File: config.mk
export PLATFORM = ihp-sg13g2
export DESIGN_NAME = adc_sequencer_flat
export DESIGN_NICKNAME = d
export VERILOG_FILES = /design/src/rtl/adc_sequencer_if.sv /design/src/rtl/adc_sequencer.sv /design/src/flat_wrapper.sv
export SDC_FILE = /design/constraint.sdc
export NUM_CORES = 1
export LEC_CHECK = 0
export ABC_AREA = 1
export BUFFER_PORTS_ARGS = -buffer_cell sg13g2_buf_2
export CORE_MARGIN = 24
export CORE_UTILIZATION = 40
export CTS_CLUSTER_SIZE = 8
export DETAILED_ROUTE_END_ITERATION = 6
export HOLD_SLACK_MARGIN = 0.1
export PLACE_DENSITY = 0.64
export SYNTH_ARGS = -nofsm -noshare
export SYNTH_HDL_FRONTEND = slang
export SYNTH_SLANG_ARGS = --single-unit
File: constraint.sdc
create_clock -name wb_clk_i -period 3.4 [get_ports wb_clk_i]
set_clock_uncertainty 0.05 [all_clocks]
set_input_delay 0.68 -clock wb_clk_i [delete_from_list [all_inputs] [get_ports wb_clk_i]]
set_output_delay 0.68 -clock wb_clk_i [all_outputs]
set_load 0.02 [all_outputs]
File: src/rtl/adc_sequencer_if.sv
// Wishbone slave bus bundle for adc_sequencer.
// master drives strobe/cycle/write/address/data; slave returns data/ack.
interface adc_sequencer_if;
  logic        wb_stb_i;
  logic        wb_cyc_i;
  logic        wb_we_i;
  logic [15:0] wb_adr_i;
  logic [15:0] wb_dat_i;
  logic [15:0] wb_dat_o;
  logic        wb_ack_o;

  modport master (
    output wb_stb_i, wb_cyc_i, wb_we_i,
    output wb_adr_i, wb_dat_i,
    input  wb_dat_o, wb_ack_o
  );

  modport slave (
    input  wb_stb_i, wb_cyc_i, wb_we_i,
    input  wb_adr_i, wb_dat_i,
    output wb_dat_o, wb_ack_o
  );
endinterface

File: src/rtl/adc_sequencer.sv
// ADC channel sweeper: settle, average 2^AVG_LOG2 conversions, strobe out.
// Ports: wb_clk_i/wb_rst_i, wb (regs), adc_* macro side, adc_strb/channel/result out.
module adc_sequencer #(
  parameter int SETTLE_CYCLES  = 16,
  parameter int AVG_LOG2       = 2,
  parameter int TIMEOUT_CYCLES = 1024
) (
  input  logic        wb_clk_i,
  input  logic        wb_rst_i,
  adc_sequencer_if.slave wb,
  output logic        adc_start_o,
  output logic [4:0]  adc_chnum_o,
  input  logic        adc_busy_i,
  input  logic        adc_datavalid_i,
  input  logic [11:0] adc_result_i,
  output logic        adc_strb,
  output logic [4:0]  adc_channel,
  output logic [11:0] adc_result
);

  localparam int AW = 12 + AVG_LOG2;
  localparam int CW = AVG_LOG2 + 1;
  localparam int SW = $clog2(SETTLE_CYCLES + 1);
  localparam int TW = $clog2(TIMEOUT_CYCLES + 1);
  localparam logic [CW-1:0] NCONV = CW'(1 << AVG_LOG2);
  localparam logic [SW-1:0] SLOAD = SW'(SETTLE_CYCLES - 1);
  localparam logic [TW-1:0] TLOAD = TW'(TIMEOUT_CYCLES - 1);

  localparam logic [2:0] ST_IDLE   = 3'd0;
  localparam logic [2:0] ST_SELECT = 3'd1;
  localparam logic [2:0] ST_SETTLE = 3'd2;
  localparam logic [2:0] ST_START  = 3'd3;
  localparam logic [2:0] ST_WAIT   = 3'd4;
  localparam logic [2:0] ST_EMIT   = 3'd5;

  logic [31:0]   mask_q;
  logic          run_q;
  logic          tout_q;
  logic [2:0]    state_q;
  logic [SW-1:0] settle_q;
  logic [TW-1:0] tmo_q;
  logic [AW-1:0] acc_q;
  logic [CW-1:0] cnt_q;

  logic          wb_req;
  logic          go;
  logic          tmo_evt;
  logic          tout_clr;
  logic [AW-1:0] acc_sum;
  logic [CW-1:0] cnt_inc;
  logic [4:0]    nxt_lo;
  logic [4:0]    nxt_hi;
  logic          hi_ok;
  logic [4:0]    nxt_ch;

  assign wb_req  = wb.wb_stb_i & wb.wb_cyc_i & ~wb.wb_ack_o;
  assign go      = run_q & (|mask_q);
  assign acc_sum = acc_q + AW'(adc_result_i);
  assign cnt_inc = cnt_q + 1'b1;
  assign tmo_evt = (state_q == ST_WAIT) & ~adc_datavalid_i
                 & (tmo_q == '0);
  assign tout_clr = wb_req & wb.wb_we_i
                  & (wb.wb_adr_i[1:0] == 2'd3) & wb.wb_dat_i[1];

  always_ff @(posedge wb_clk_i or posedge wb_rst_i) begin
    if (wb_rst_i) begin
      wb.wb_ack_o <= 1'b0;
      mask_q      <= 32'hFFFF_FFFF;
      run_q       <= 1'b1;
    end else begin
      wb.wb_ack_o <= wb_req;
      if (wb_req && wb.wb_we_i) begin
        case (wb.wb_adr_i[1:0])
          2'd0:    mask_q[15:0]  <= wb.wb_dat_i;
          2'd1:    mask_q[31:16] <= wb.wb_dat_i;
          2'd2:    run_q         <= wb.wb_dat_i[0];
          default: ;
        endcase
      end
    end
  end

  // A timeout in the same cycle as a clear request stays set.
  always_ff @(posedge wb_clk_i or posedge wb_rst_i) begin
    if (wb_rst_i) tout_q <= 1'b0;
    else if (tmo_evt) tout_q <= 1'b1;
    else if (tout_clr) tout_q <= 1'b0;
  end

  always_comb begin
    wb.wb_dat_o = '0;
    case (wb.wb_adr_i[1:0])
      2'd0: wb.wb_dat_o = mask_q[15:0];
      2'd1: wb.wb_dat_o = mask_q[31:16];
      2'd2: wb.wb_dat_o = {15'd0, run_q};
      2'd3: wb.wb_dat_o = {1'b0, state_q, 3'd0, adc_chnum_o,
                           2'd0, tout_q, run_q};
      default: ;
    endcase
  end

  // Scanning downward leaves the lowest hit in each candidate.
  always_comb begin
    nxt_lo = '0;
    nxt_hi = '0;
    hi_ok  = 1'b0;
    for (int i = 31; i >= 0; i--) begin
      if (mask_q[i]) begin
        nxt_lo = 5'(i);
        if (5'(i) > adc_chnum_o) begin
          nxt_hi = 5'(i);
          hi_ok  = 1'b1;
        end
      end
    end
  end

  assign nxt_ch = hi_ok ? nxt_hi : nxt_lo;

  always_ff @(posedge wb_clk_i or posedge wb_rst_i) begin
    if (wb_rst_i) begin
      state_q     <= ST_IDLE;
      adc_start_o <= 1'b0;
      adc_chnum_o <= 5'd31;
      adc_strb    <= 1'b0;
      adc_channel <= '0;
      adc_result  <= '0;
      settle_q    <= '0;
      tmo_q       <= '0;
      acc_q       <= '0;
      cnt_q       <= '0;
    end else begin
      adc_start_o <= 1'b0;
      adc_strb    <= 1'b0;
      case (state_q)
        ST_IDLE: begin
          if (go) state_q <= ST_SELECT;
        end
        ST_SELECT: begin
          if (!go) begin
            state_q <= ST_IDLE;
          end else begin
            adc_chnum_o <= nxt_ch;
            acc_q       <= '0;
            cnt_q       <= '0;
            settle_q    <= SLOAD;
            state_q     <= ST_SETTLE;
          end
        end
        ST_SETTLE: begin
          if (!go) state_q <= ST_IDLE;
          else if (settle_q == '0) state_q <= ST_START;
          else settle_q <= settle_q - 1'b1;
        end
        ST_START: begin
          if (!go) begin
            state_q <= ST_IDLE;
          end else if (!adc_busy_i) begin
            adc_start_o <= 1'b1;
            tmo_q       <= TLOAD;
            state_q     <= ST_WAIT;
          end
        end
        ST_WAIT: begin
          // Valid wins over a same-cycle timeout; RUN=0 drops the sample.
          if (adc_datavalid_i) begin
            if (!run_q) begin
              state_q <= ST_IDLE;
            end else if (cnt_inc == NCONV) begin
              adc_strb    <= 1'b1;
              adc_channel <= adc_chnum_o;
              adc_result  <= acc_sum[AW-1:AVG_LOG2];
              state_q     <= ST_EMIT;
            end else begin
              acc_q   <= acc_sum;
              cnt_q   <= cnt_inc;
              state_q <= ST_START;
            end
          end else if (tmo_q == '0) begin
            state_q <= run_q ? ST_SELECT : ST_IDLE;
          end else begin
            tmo_q <= tmo_q - 1'b1;
          end
        end
        ST_EMIT: begin
          state_q <= run_q ? ST_SELECT : ST_IDLE;
        end
        default: state_q <= ST_IDLE;
      endcase
    end
  end

endmodule

File: src/flat_wrapper.sv
// flat-port wrapper written by rule: the top's interface ports become plain ports
module adc_sequencer_flat 
#(
  parameter int SETTLE_CYCLES  = 16,
  parameter int AVG_LOG2       = 2,
  parameter int TIMEOUT_CYCLES = 1024
)
  (wb_clk_i, wb_rst_i, adc_start_o, adc_chnum_o, adc_busy_i, adc_datavalid_i, adc_result_i, adc_strb, adc_channel, adc_result, wb_wb_stb_i, wb_wb_cyc_i, wb_wb_we_i, wb_wb_adr_i, wb_wb_dat_i, wb_wb_dat_o, wb_wb_ack_o);
  adc_sequencer_if wb_i ();
  input  logic wb_clk_i;
  input  logic wb_rst_i;
  output logic adc_start_o;
  output logic [4:0] adc_chnum_o;
  input  logic adc_busy_i;
  input  logic adc_datavalid_i;
  input  logic [11:0] adc_result_i;
  output logic adc_strb;
  output logic [4:0] adc_channel;
  output logic [11:0] adc_result;
  input wire logic [$bits(wb_i.wb_stb_i)-1:0] wb_wb_stb_i;
  input wire logic [$bits(wb_i.wb_cyc_i)-1:0] wb_wb_cyc_i;
  input wire logic [$bits(wb_i.wb_we_i)-1:0] wb_wb_we_i;
  input wire logic [$bits(wb_i.wb_adr_i)-1:0] wb_wb_adr_i;
  input wire logic [$bits(wb_i.wb_dat_i)-1:0] wb_wb_dat_i;
  output wire logic [$bits(wb_i.wb_dat_o)-1:0] wb_wb_dat_o;
  output wire logic [$bits(wb_i.wb_ack_o)-1:0] wb_wb_ack_o;
  assign wb_i.wb_stb_i = wb_wb_stb_i;
  assign wb_i.wb_cyc_i = wb_wb_cyc_i;
  assign wb_i.wb_we_i = wb_wb_we_i;
  assign wb_i.wb_adr_i = wb_wb_adr_i;
  assign wb_i.wb_dat_i = wb_wb_dat_i;
  assign wb_wb_dat_o = wb_i.wb_dat_o;
  assign wb_wb_ack_o = wb_i.wb_ack_o;
  adc_sequencer #(.SETTLE_CYCLES(SETTLE_CYCLES), .AVG_LOG2(AVG_LOG2), .TIMEOUT_CYCLES(TIMEOUT_CYCLES)) u_core (.wb_clk_i(wb_clk_i), .wb_rst_i(wb_rst_i), .wb(wb_i), .adc_start_o(adc_start_o), .adc_chnum_o(adc_chnum_o), .adc_busy_i(adc_busy_i), .adc_datavalid_i(adc_datavalid_i), .adc_result_i(adc_result_i), .adc_strb(adc_strb), .adc_channel(adc_channel), .adc_result(adc_result));
endmodule
### Word level (Yosys, flattened, before mapping)

Index checks and enable logic that the tools add are counted.

| operators by class | value |
|---|---|
| add/subtract/negate cells | 4 |
| $mul | 0 |
| div/mod/pow operators | 0 |
| magnitude comparators | 31 |
| equality and inequality tests | 23 |
| shifts and indexed selects | 0 |
| multiplexer cells | 198 |
| bitwise operators | 10 |
| reductions and logical operators | 19 |

Operators by type and width:

| kind | count |
|---|---|
| $mux 5 | 98 |
| $gt 5x5->1 const A | 16 |
| $mux 1 | 72 |
| $pmux 16 s4 | 1 |
| $mux 14 | 4 |
| $mux 11 | 4 |
| $gt 4x5->1 const A | 8 |
| $mux 3 | 13 |
| $reduce_or 32->1 | 1 |
| $pmux 14 s2 | 1 |
| $pmux 11 s2 | 1 |
| $gt 3x5->1 const A | 4 |
| $pmux 3 s6 | 1 |
| $add 14x12->14 | 1 |
| $ne 2x2->1 const B | 6 |
| $reduce_and 4->1 | 3 |
| $logic_not 11->1 | 1 |
| $sub 11x1->11 const B | 1 |
| $gt 2x5->1 const A | 2 |
| $ne 2x1->1 const B | 5 |
| $pmux 5 s2 | 1 |
| $reduce_and 5->1 | 2 |
| $eq 3x3->1 const B | 3 |
| $ne 3x3->1 const B | 3 |
| other kinds (17) | 33 |

| storage, ports and cells | value |
|---|---|
| bits in registers | 95 |
| bits in latches | 0 |
| memory bits (writable) | 0 |
| bits in read-only memories | 0 |
| bits of input ports | 51 |
| output and inout bits | 41 |
| logic and storage cells | 300 |
| memories | 0 |

### Logic depth before layout (Yosys ltp)

Gate-level depths: netlist (run 1).

| logic depth | value |
|---|---|
| depth after elaboration | 64 |
| mapped depth | 35 |
| mapped depth without buffers | 34 |

### Least setup slack after synthesis (run 1)

No wires, ideal clock.

| timing | value |
|---|---|
| path kind | input-to-reg |
| start | input adc_result_i[1] |
| end | register u_core.acc_q[13] |
| library setup time | 131 ps |
| arrival | 2140 ps |
| data required time | 3219 ps |
| path slack | 1079 ps |
| stages on the path | 23 |
| buffers on the path | 0 |
| cell sequence | xor2_1 -> nand2b_2 -> o21ai_1 -> and2_1 -> a21o_2 -> nand2_2 -> nand2_2 -> nand2_2 -> nand2_2 -> nand2_2 -> nand2_2 -> inv_2 -> a21oi_2 -> nand2_2 -> nand3_1 -> nand3_1 -> nand2_2 -> o21ai_1 -> o21ai_1 -> nand2_2 -> nand2_2 -> nand3_1 -> o21ai_1 |

| between the ends | value |
|---|---|
| cells in the longest elaborated chain, start to end | 5 |

RTL lines:

| what | RTL line | source |
|---|---|---|
| from (decl) | flat_wrapper.sv:16 | `input logic [11:0] adc_result_i;` |
| $add 14x12->14 | adc_sequencer.sv:58 | `assign acc_sum = acc_q + AW'(adc_result_i);` |
| $mux 14 | adc_sequencer.sv:169 | `end else if (cnt_inc == NCONV) begin` |
| $mux 14 | adc_sequencer.sv:167 | `if (!run_q) begin` |
| $mux 14 | adc_sequencer.sv:166 | `if (adc_datavalid_i) begin` |
| $pmux 14 s2 | adc_sequencer.sv:135 | `case (state_q)` |
| to (signal assigned) | adc_sequencer.sv:175 | `acc_q <= acc_sum;` |
| to (decl) | adc_sequencer.sv:42 | `logic [AW-1:0] acc_q;` |

No other way between the ends. The select of a mux whose other input is x is not followed.
A chain may end at the register's enable or synchronous reset.

### Worst setup path in the final report (run 1)

| timing | value |
|---|---|
| start | input adc_result_i[1] |
| end | register u_core.adc_result[11] |

| between the ends | value |
|---|---|
| cells in the longest elaborated chain, start to end | 1 |

RTL lines:

| what | RTL line | source |
|---|---|---|
| $add 14x12->14 | adc_sequencer.sv:58 |  |
| to (signal assigned) | adc_sequencer.sv:172 | `adc_result <= acc_sum[AW-1:AVG_LOG2];` |
| to (decl) | adc_sequencer.sv:18 | `output logic [11:0] adc_result` |

No other way between the ends.

==> results of run 1 <==
==> logic make-up (layout without fill, tap and decap cells) <==
| family | Yosys count | after routing | share of synthesized area, % |
|---|---|---|---|
| compound gates | 131 | 131 | 11.95 |
| xor+xnor | 15 | 15 | 2.109 |
| buf+inv | 131 | 239 | 7.786 |
| flops | 95 | 95 | 45.08 |
| mux | 4 | 4 | 0.7030 |
| simple gates | 405 | 405 | 32.37 |
==> stage by stage <==
step / power (W) / worst slack (ps) / area, um^2 / utilization (%)
after detailed placement: 0.003128 / 826.6 / 11080 / 44.59
after floorplan: 0.002820 / 823.9 / 10320 / -
after CTS: 0.004164 / 1118 / 11830 / 47.63
after global placement: 0.003110 / 849.3 / 11080 / 44.59
final: 0.004142 / 1122 / 11830 / 47.63
after global routing: 0.004366 / 892.2 / 11830 / 47.63
==> state kept, by name, indices dropped and copies added, names as in the netlist, 3 cells and up <==
register / cells
u_core.acc_q: 14
u_core.mask_q: 32
u_core.state_q: 3
u_core.adc_result: 12
u_core.tmo_q: 11
u_core.adc_channel: 5
u_core.adc_chnum_o: 5
u_core.cnt_q: 3
u_core.settle_q: 5
==> power by group through the flow <==
| stage | Clock [W] | Combinational (W) | Sequential (W) |
|---|---|---|---|
| after floorplan | 0 | 0.000842 | 0.00198 |
| after global placement | 0 | 0.00109 | 0.00202 |
| after detailed placement | 0 | 0.00110 | 0.00203 |
| after CTS | 0.00105 | 0.00110 | 0.00202 |
| after global routing | 0.00109 | 0.00123 | 0.00205 |
| final | 0.00103 | 0.00110 | 0.00202 |
==> layout by cell type, fill, tap and decap left out, drive strengths merged <==
| cell | instances |
|---|---|
| nand2 | 234 |
| buf | 130 |
| inv | 109 |
| dfrbpq | 95 |
| o21ai | 92 |
| nor2 | 55 |
| nand3 | 48 |
| a21oi | 25 |
| nor3 | 16 |
| nor2b | 14 |
| nand2b | 13 |
| nor4 | 11 |
| xnor2 | 8 |
| a22oi | 7 |
| xor2 | 7 |
| a21o | 7 |
| and2 | 6 |
| nand4 | 6 |
| mux2 | 4 |
| nand3b | 2 |
==> worst paths after layout <==
check / slack (ps) / start / cells after the start / end
min in group asynchronous: 670 / wb_rst_i / 2 / u_core.mask_q[3]
setup / recovery: 1120 / adc_result_i[1] / 24 / u_core.adc_result[11]
hold / removal: 210 / u_core.wb.wb_ack_o / 1 / u_core.wb.wb_ack_o
hold reg to reg: 210 / u_core.wb.wb_ack_o / 1 / u_core.wb.wb_ack_o
setup reg to reg: 1190 / u_core.state_q[2] / 8 / u_core.adc_result[2]
max in group asynchronous: 1860 / wb_rst_i / 5 / u_core.adc_channel[1]
==> metal layers <==
| layer | up-vias | wire [um] | GRT usage [%] |
|---|---|---|---|
| Metal1 | 2798 | - | - |
| Metal3 | 87 | 10060 | 11.84 |
| Metal5 | - | 0 | 0 |
| Metal4 | 0 | 570 | 0 |
| Metal2 | 2268 | 10550 | 15.31 |
==> critical path, cell delays in order <==
cell and delay (ps):
buf_2 60, xor2_1 130, nand2b_2 70, o21ai_1 70, and2_1 120, a21o_2 80
nand2_2 50, nand2_2 50, nand2_2 50, nand2_2 50, nand2_2 50, nand2_2 40
inv_2 30, a21oi_2 90, nand2_2 60, nand3_1 50, nand3_1 90, nand2_2 50
o21ai_1 90, o21ai_1 170, nand2_2 100, nand2_2 50, nand3_1 70, o21ai_1 50
==> synthesized netlist by cell type <==
cell type / n
nand3b_1: 2
dfrbpq_1: 95
nand2_1: 206
xor2_1: 7
a21oi_2: 1
nor2_2: 3
and2_1: 6
o21ai_1: 92
nand4_1: 6
buf_1: 17
nor3_1: 14
a21oi_1: 24
nor3_2: 2
xnor2_1: 8
buf_8: 2
buf_4: 1
nor2b_1: 14
nor2_1: 52
mux2_1: 4
a21o_2: 1
nand2b_2: 1
a21o_1: 6
nand2_2: 28
buf_2: 3
nand3_1: 48
nor4_1: 9
nor4_2: 2
inv_1: 106
inv_2: 2
nand2b_1: 12
a22oi_1: 7
==> cell type report <==
class                   count  area [um^2]  area share, %
repair buffers            113        967.1          8.172
clock buffers              17        749.3          6.332
flip-flops and latches     95         4654          39.33
clock inverters             1        5.443        0.04600
multi-input cells         555         4866          41.12
inverters                 108        591.5          4.998
==> flow_metrics.py, run 1 <==
metrics = {
    "routing": {
        "drt-total-wl_um": 21180,
        "drt_iter0_drc": 254,
        "ant_nets": 0,
        "vias": 5153,
        "dr.pass1.iters": 4,
        "routed_via_density": 5.796,
        "wl_per_cell_um": 23.83,
        "drc": 0,
    },
    "timing": {
        "drv_fanout": 1,
        "fin_crit_sh_pct": 66.99,
        "drv_slew": 0,
        "fmax_ghz": 0.4391,
        "setup_viol": 0,
        "timing.hold.ws_ps": 213.3,
        "tightest_slew_ps": 470.2,
        "rsz0062_at_grt": "no",
        "hold_viol_final": 0,
        "fin_crit_ps": 2278,
        "tns_ps": 0,
        "relSlewSlack_pct": 81.25,
    },
    "setup_path": {
        "crit_fanout": 3,
        "cp.required_ps": 3520,
        "path_class": "in -> reg",
        "cp-start-kind": "input pin",
        "arrival_ps": 2390,
        "cp-end-kind": "flop",
    },
    "cells_and_area": {
        "drive_gt1_share_pct": 15.19,
        "area_growth_pct": 14.62,
        "fillers": 1540,
        "diodes": 0,
        "fin_cells": 889,
        "final_nets": 941,
    },
    "floorplanning": {
        "core_area_um2": 24850,
        "die-area_um2": 43540,
        "taps": 0,
        "core.rowCount": 41,
        "die_x_um": 208.7,
        "ioPinCount": 92,
        "die_y_um": 208.7,
        "initial_core_util_pct": 41.55,
    },
    "pwr": {
        "comb_power_share_pct": 26.5,
        "switching_power_w": 0.001179,
        "pwr_density_cell_nw_per_um2": 350.0,
        "ir_worst_vdd_uv": 10080,
        "leakage_nw": 865.9,
        "p_seq_share_pct": 48.7,
        "p_clk_share_pct": 24.8,
        "p_int_w": 0.002962,
        "swShare_pct": 28.46,
    },
    "clock_tree": {
        "clkLatencyLatePin_ps": 300,
        "hold_buffers": 0,
        "clock_path_buffers": 2,
        "cts_made_buffers": 17,
        "htreeDepth": 4,
        "clk_pin_slew_ps": 30,
        "cts_setup_buffers": 0,
        "clkSinkCount": 95,
        "cts_root_buf": "buf_8",
        "cts-resized-gates": 0,
        "cts_tree": "done",
    },
    "synth": {
        "synth_top_area_share_pct": 45.08,
        "synth_cells": 781,
        "postSynthAreaPerCell_um2": 13.22,
        "yosys-top-cells-area": "dfrbpq_1, nand2_1, o21ai_1",
        "ys_seq_area_share_pct": 45.08,
        "synth_top_area_cell": "dfrbpq_1",
        "synth_cell_types": 31,
        "syn_area_um2": 10320,
        "ys_ff_latch": 95,
        "syn_nets": 832,
        "ys_warn_count": 1,
    },
    "global_route": {
        "grt.overflow.total": 0,
        "grt_pass1_wl_um": 33340,
        "grt_pass1_vias": 5348,
        "grt_max_degree": 17,
        "track_usage_pct": 6.704,
        "grt_antenna_before_repair": 0,
    },
    "run_status": {
        "failed_checks": "fanout limit",
        "status": "complete, but fails checks",
    },
    "place": {
        "place.gp.congestion": 0.5156,
        "dp.cells": 871,
        "io_buffers": 77,
        "dp_hpwl_um": 17540,
    },
    "job": {
        "maxCapViolations": 0,
    },
    "hold_path": {
        "worstHoldPathType": "reg -> reg",
    },
}
(Power assumes the default switching activity.)
==> run 2, diff against run 1 <==
- clock period: 3.4 -> 2.4 ns (I/O delays scaled with it)
==> run 2 against run 1 <==
The flow still finishes with violations (fanout limit). First-iteration DRC count shrank 8.3%. Combinational power grew 41%. Via count is essentially flat. Global-route usage grew 0.056 points. Final area grew 0.31%. Cell count grew 0.67%. Wire length grew 0.33%. Die area is the same. Non-clock buffer count grew 6. Worst hold slack gained 3.0 ps. Flip-flop and latch count is the same. Total power grew 42%. Critical endpoint is now u_core.adc_chnum_o[0]. Highest routed layer unchanged.
==> flow_metrics.py, run 2 (synthesis gave the netlist of run 1 again) <==
metrics = {
    "clock_tree": {
        "clkSinkCount": 95,
        "clk_pin_slew_ps": 30,
        "cts_setup_buffers": 0,
        "cts_root_buf": "buf_8",
        "cts-resized-gates": 0,
        "hold_buffers": 0,
        "cts_tree": "done",
        "clock_path_buffers": 2,
        "clkLatencyLatePin_ps": 300,
        "cts_made_buffers": 17,
        "htreeDepth": 4,
    },
    "cells_and_area": {
        "final_nets": 947,
        "top_register": "u_core.mask_q",
        "drive_gt1_share_pct": 14.97,
        "largest_register_ffs": 32,
        "diodes": 0,
        "fillers": 1546,
        "layout_common_cells": "nand2_1, inv_1, dfrbpq_1",
        "fin_cells": 895,
        "multi_input_area_um2": 4866,
        "final_common_cell": "nand2_1",
        "area_growth_pct": 14.97,
        "largestRegisters": "u_core.mask_q (32), u_core.acc_q (14), u_core.adc_result (12)",
        "regArea_um2": 4654,
    },
    "setup_path": {
        "cp.required_ps": 2540,
        "arrival_ps": 2270,
        "r2r-end": "u_core.adc_chnum_o[0]",
        "cp_common_cell": "nand2_2",
        "cp-startpoint": "u_core.adc_chnum_o[2]",
        "cp-start-kind": "flop",
        "cp-end-kind": "flop",
        "path_class": "reg -> reg",
        "max_stage_delay_ps": 240,
        "crit_fanout": 7,
        "slowest_stage": "dfrbpq_1",
        "rr_worst_depth": 34,
        "critPathCapture": "u_core.adc_chnum_o[0]",
        "r2r-start": "u_core.adc_chnum_o[2]",
        "reg2reg_setup_slack_ps": 270,
    },
    "run_status": {
        "failed_checks": "fanout limit",
        "status": "complete, but fails checks",
    },
    "timing": {
        "setup_ws_ps": 274.0,
        "tightest_slew_ps": 365.6,
        "setup_viol": 0,
        "fmax_ghz": 0.4704,
        "rsz0062_at_grt": "no",
        "drv_slew": 0,
        "relSlewSlack_pct": 85.42,
        "fin_crit_ps": 2126,
        "fin_crit_sh_pct": 88.58,
        "hold_viol_final": 0,
        "tns_ps": 0,
        "drv_fanout": 1,
    },
    "pwr": {
        "comb_power_share_pct": 26.4,
        "power.total_w": 0.005881,
        "leakage_nw": 861.2,
        "p_int_w": 0.004198,
        "pwr_density_cell_nw_per_um2": 495.5,
        "swShare_pct": 28.61,
        "p_seq_share_pct": 48.6,
        "ir_worst_vdd_uv": 15590,
        "p_clk_share_pct": 25.0,
        "switching_power_w": 0.001682,
    },
    "global_route": {
        "grt_antenna_before_repair": 0,
        "track_usage_pct": 6.760,
        "grt.overflow.total": 0,
        "grt_max_degree": 17,
        "grt_pass1_vias": 5406,
        "grt_pass1_wl_um": 33340,
    },
    "floorplanning": {
        "core_area_um2": 24850,
        "die_y_um": 208.7,
        "die_x_um": 208.7,
        "die-area_um2": 43540,
        "taps": 0,
        "ioPinCount": 92,
        "core.rowCount": 41,
        "initial_core_util_pct": 41.55,
    },
    "hold_path": {
        "hold_depth": 1,
        "worstHoldPathType": "reg -> reg",
    },
    "place": {
        "place_ws_ps": 35.66,
        "io_buffers": 77,
        "dp_hpwl_um": 17440,
        "dp.cells": 877,
        "place.gp.congestion": 0.5204,
    },
    "routing": {
        "drt-total-wl_um": 21250,
        "vias": 5150,
        "drt_iter0_drc": 233,
        "routed_via_density": 5.754,
        "dr.pass1.iters": 4,
        "drc": 0,
        "ant_nets": 0,
        "wl_per_cell_um": 23.74,
    },
    "job": {
        "maxCapViolations": 0,
    },
}
[run 2: how the worst min path moves through the flow]
stage | startpoint | slack [ps] | to
floorplan | u_core.tmo_q[10] | 210 | u_core.tmo_q[10]
global placement | u_core.wb.wb_ack_o | 210 | u_core.wb.wb_ack_o
detailed placement | u_core.wb.wb_ack_o | 210 | u_core.wb.wb_ack_o
CTS | u_core.wb.wb_ack_o | 220 | u_core.wb.wb_ack_o
global route | u_core.wb.wb_ack_o | 230 | u_core.wb.wb_ack_o
finish | u_core.wb.wb_ack_o | 220 | u_core.wb.wb_ack_o
[run 2: cell type report]
cell class                      instances  share of cell area [%]
Inverter                              108                   4.983
Timing Repair Buffer                  119                   8.453
Multi-Input combinational cell        555                   41.00
Clock buffer                           17                   6.313
Sequential cell                        95                   39.21
Clock inverter                          1                 0.04586
[run 2: layer usage]
metal | track usage (%) | vias up | wire, um
Metal5 | 0 | - | 0
Metal4 | 0 | 0 | 772
Metal3 | 11.69 | 83 | 10060
Metal2 | 15.76 | 2263 | 10420
Metal1 | - | 2804 | -
[run 2: critical path: cells and delay by family (launching register included)]
family | cells | cell delay (ps)
compound gates | 1 | 120
flops | 1 | 240
buf+inv | 2 | 220
simple gates | 31 | 1380
[run 2: through the flow]
step | utilization, % | area, um^2 | hold WS, ps
2_1_floorplan | - | 10320 | 205.7
6_report | 47.77 | 11870 | 216.3
3_3_place_gp | 44.73 | 11120 | 205.2
4_1_cts | 47.77 | 11870 | 218.3
3_5_place_dp | 44.73 | 11120 | 206.0
5_1_grt | 47.77 | 11870 | 231.1
[run 2: power groups by stage]
stage / Sequential (W) / Combinational [W] / Clock, W
6_report: 0.00286 / 0.00155 / 0.00147
5_1_grt: 0.00290 / 0.00176 / 0.00156
4_1_cts: 0.00286 / 0.00156 / 0.00150
3_5_place_dp: 0.00288 / 0.00156 / 0
3_3_place_gp: 0.00288 / 0.00154 / 0
2_1_floorplan: 0.00280 / 0.00119 / 0
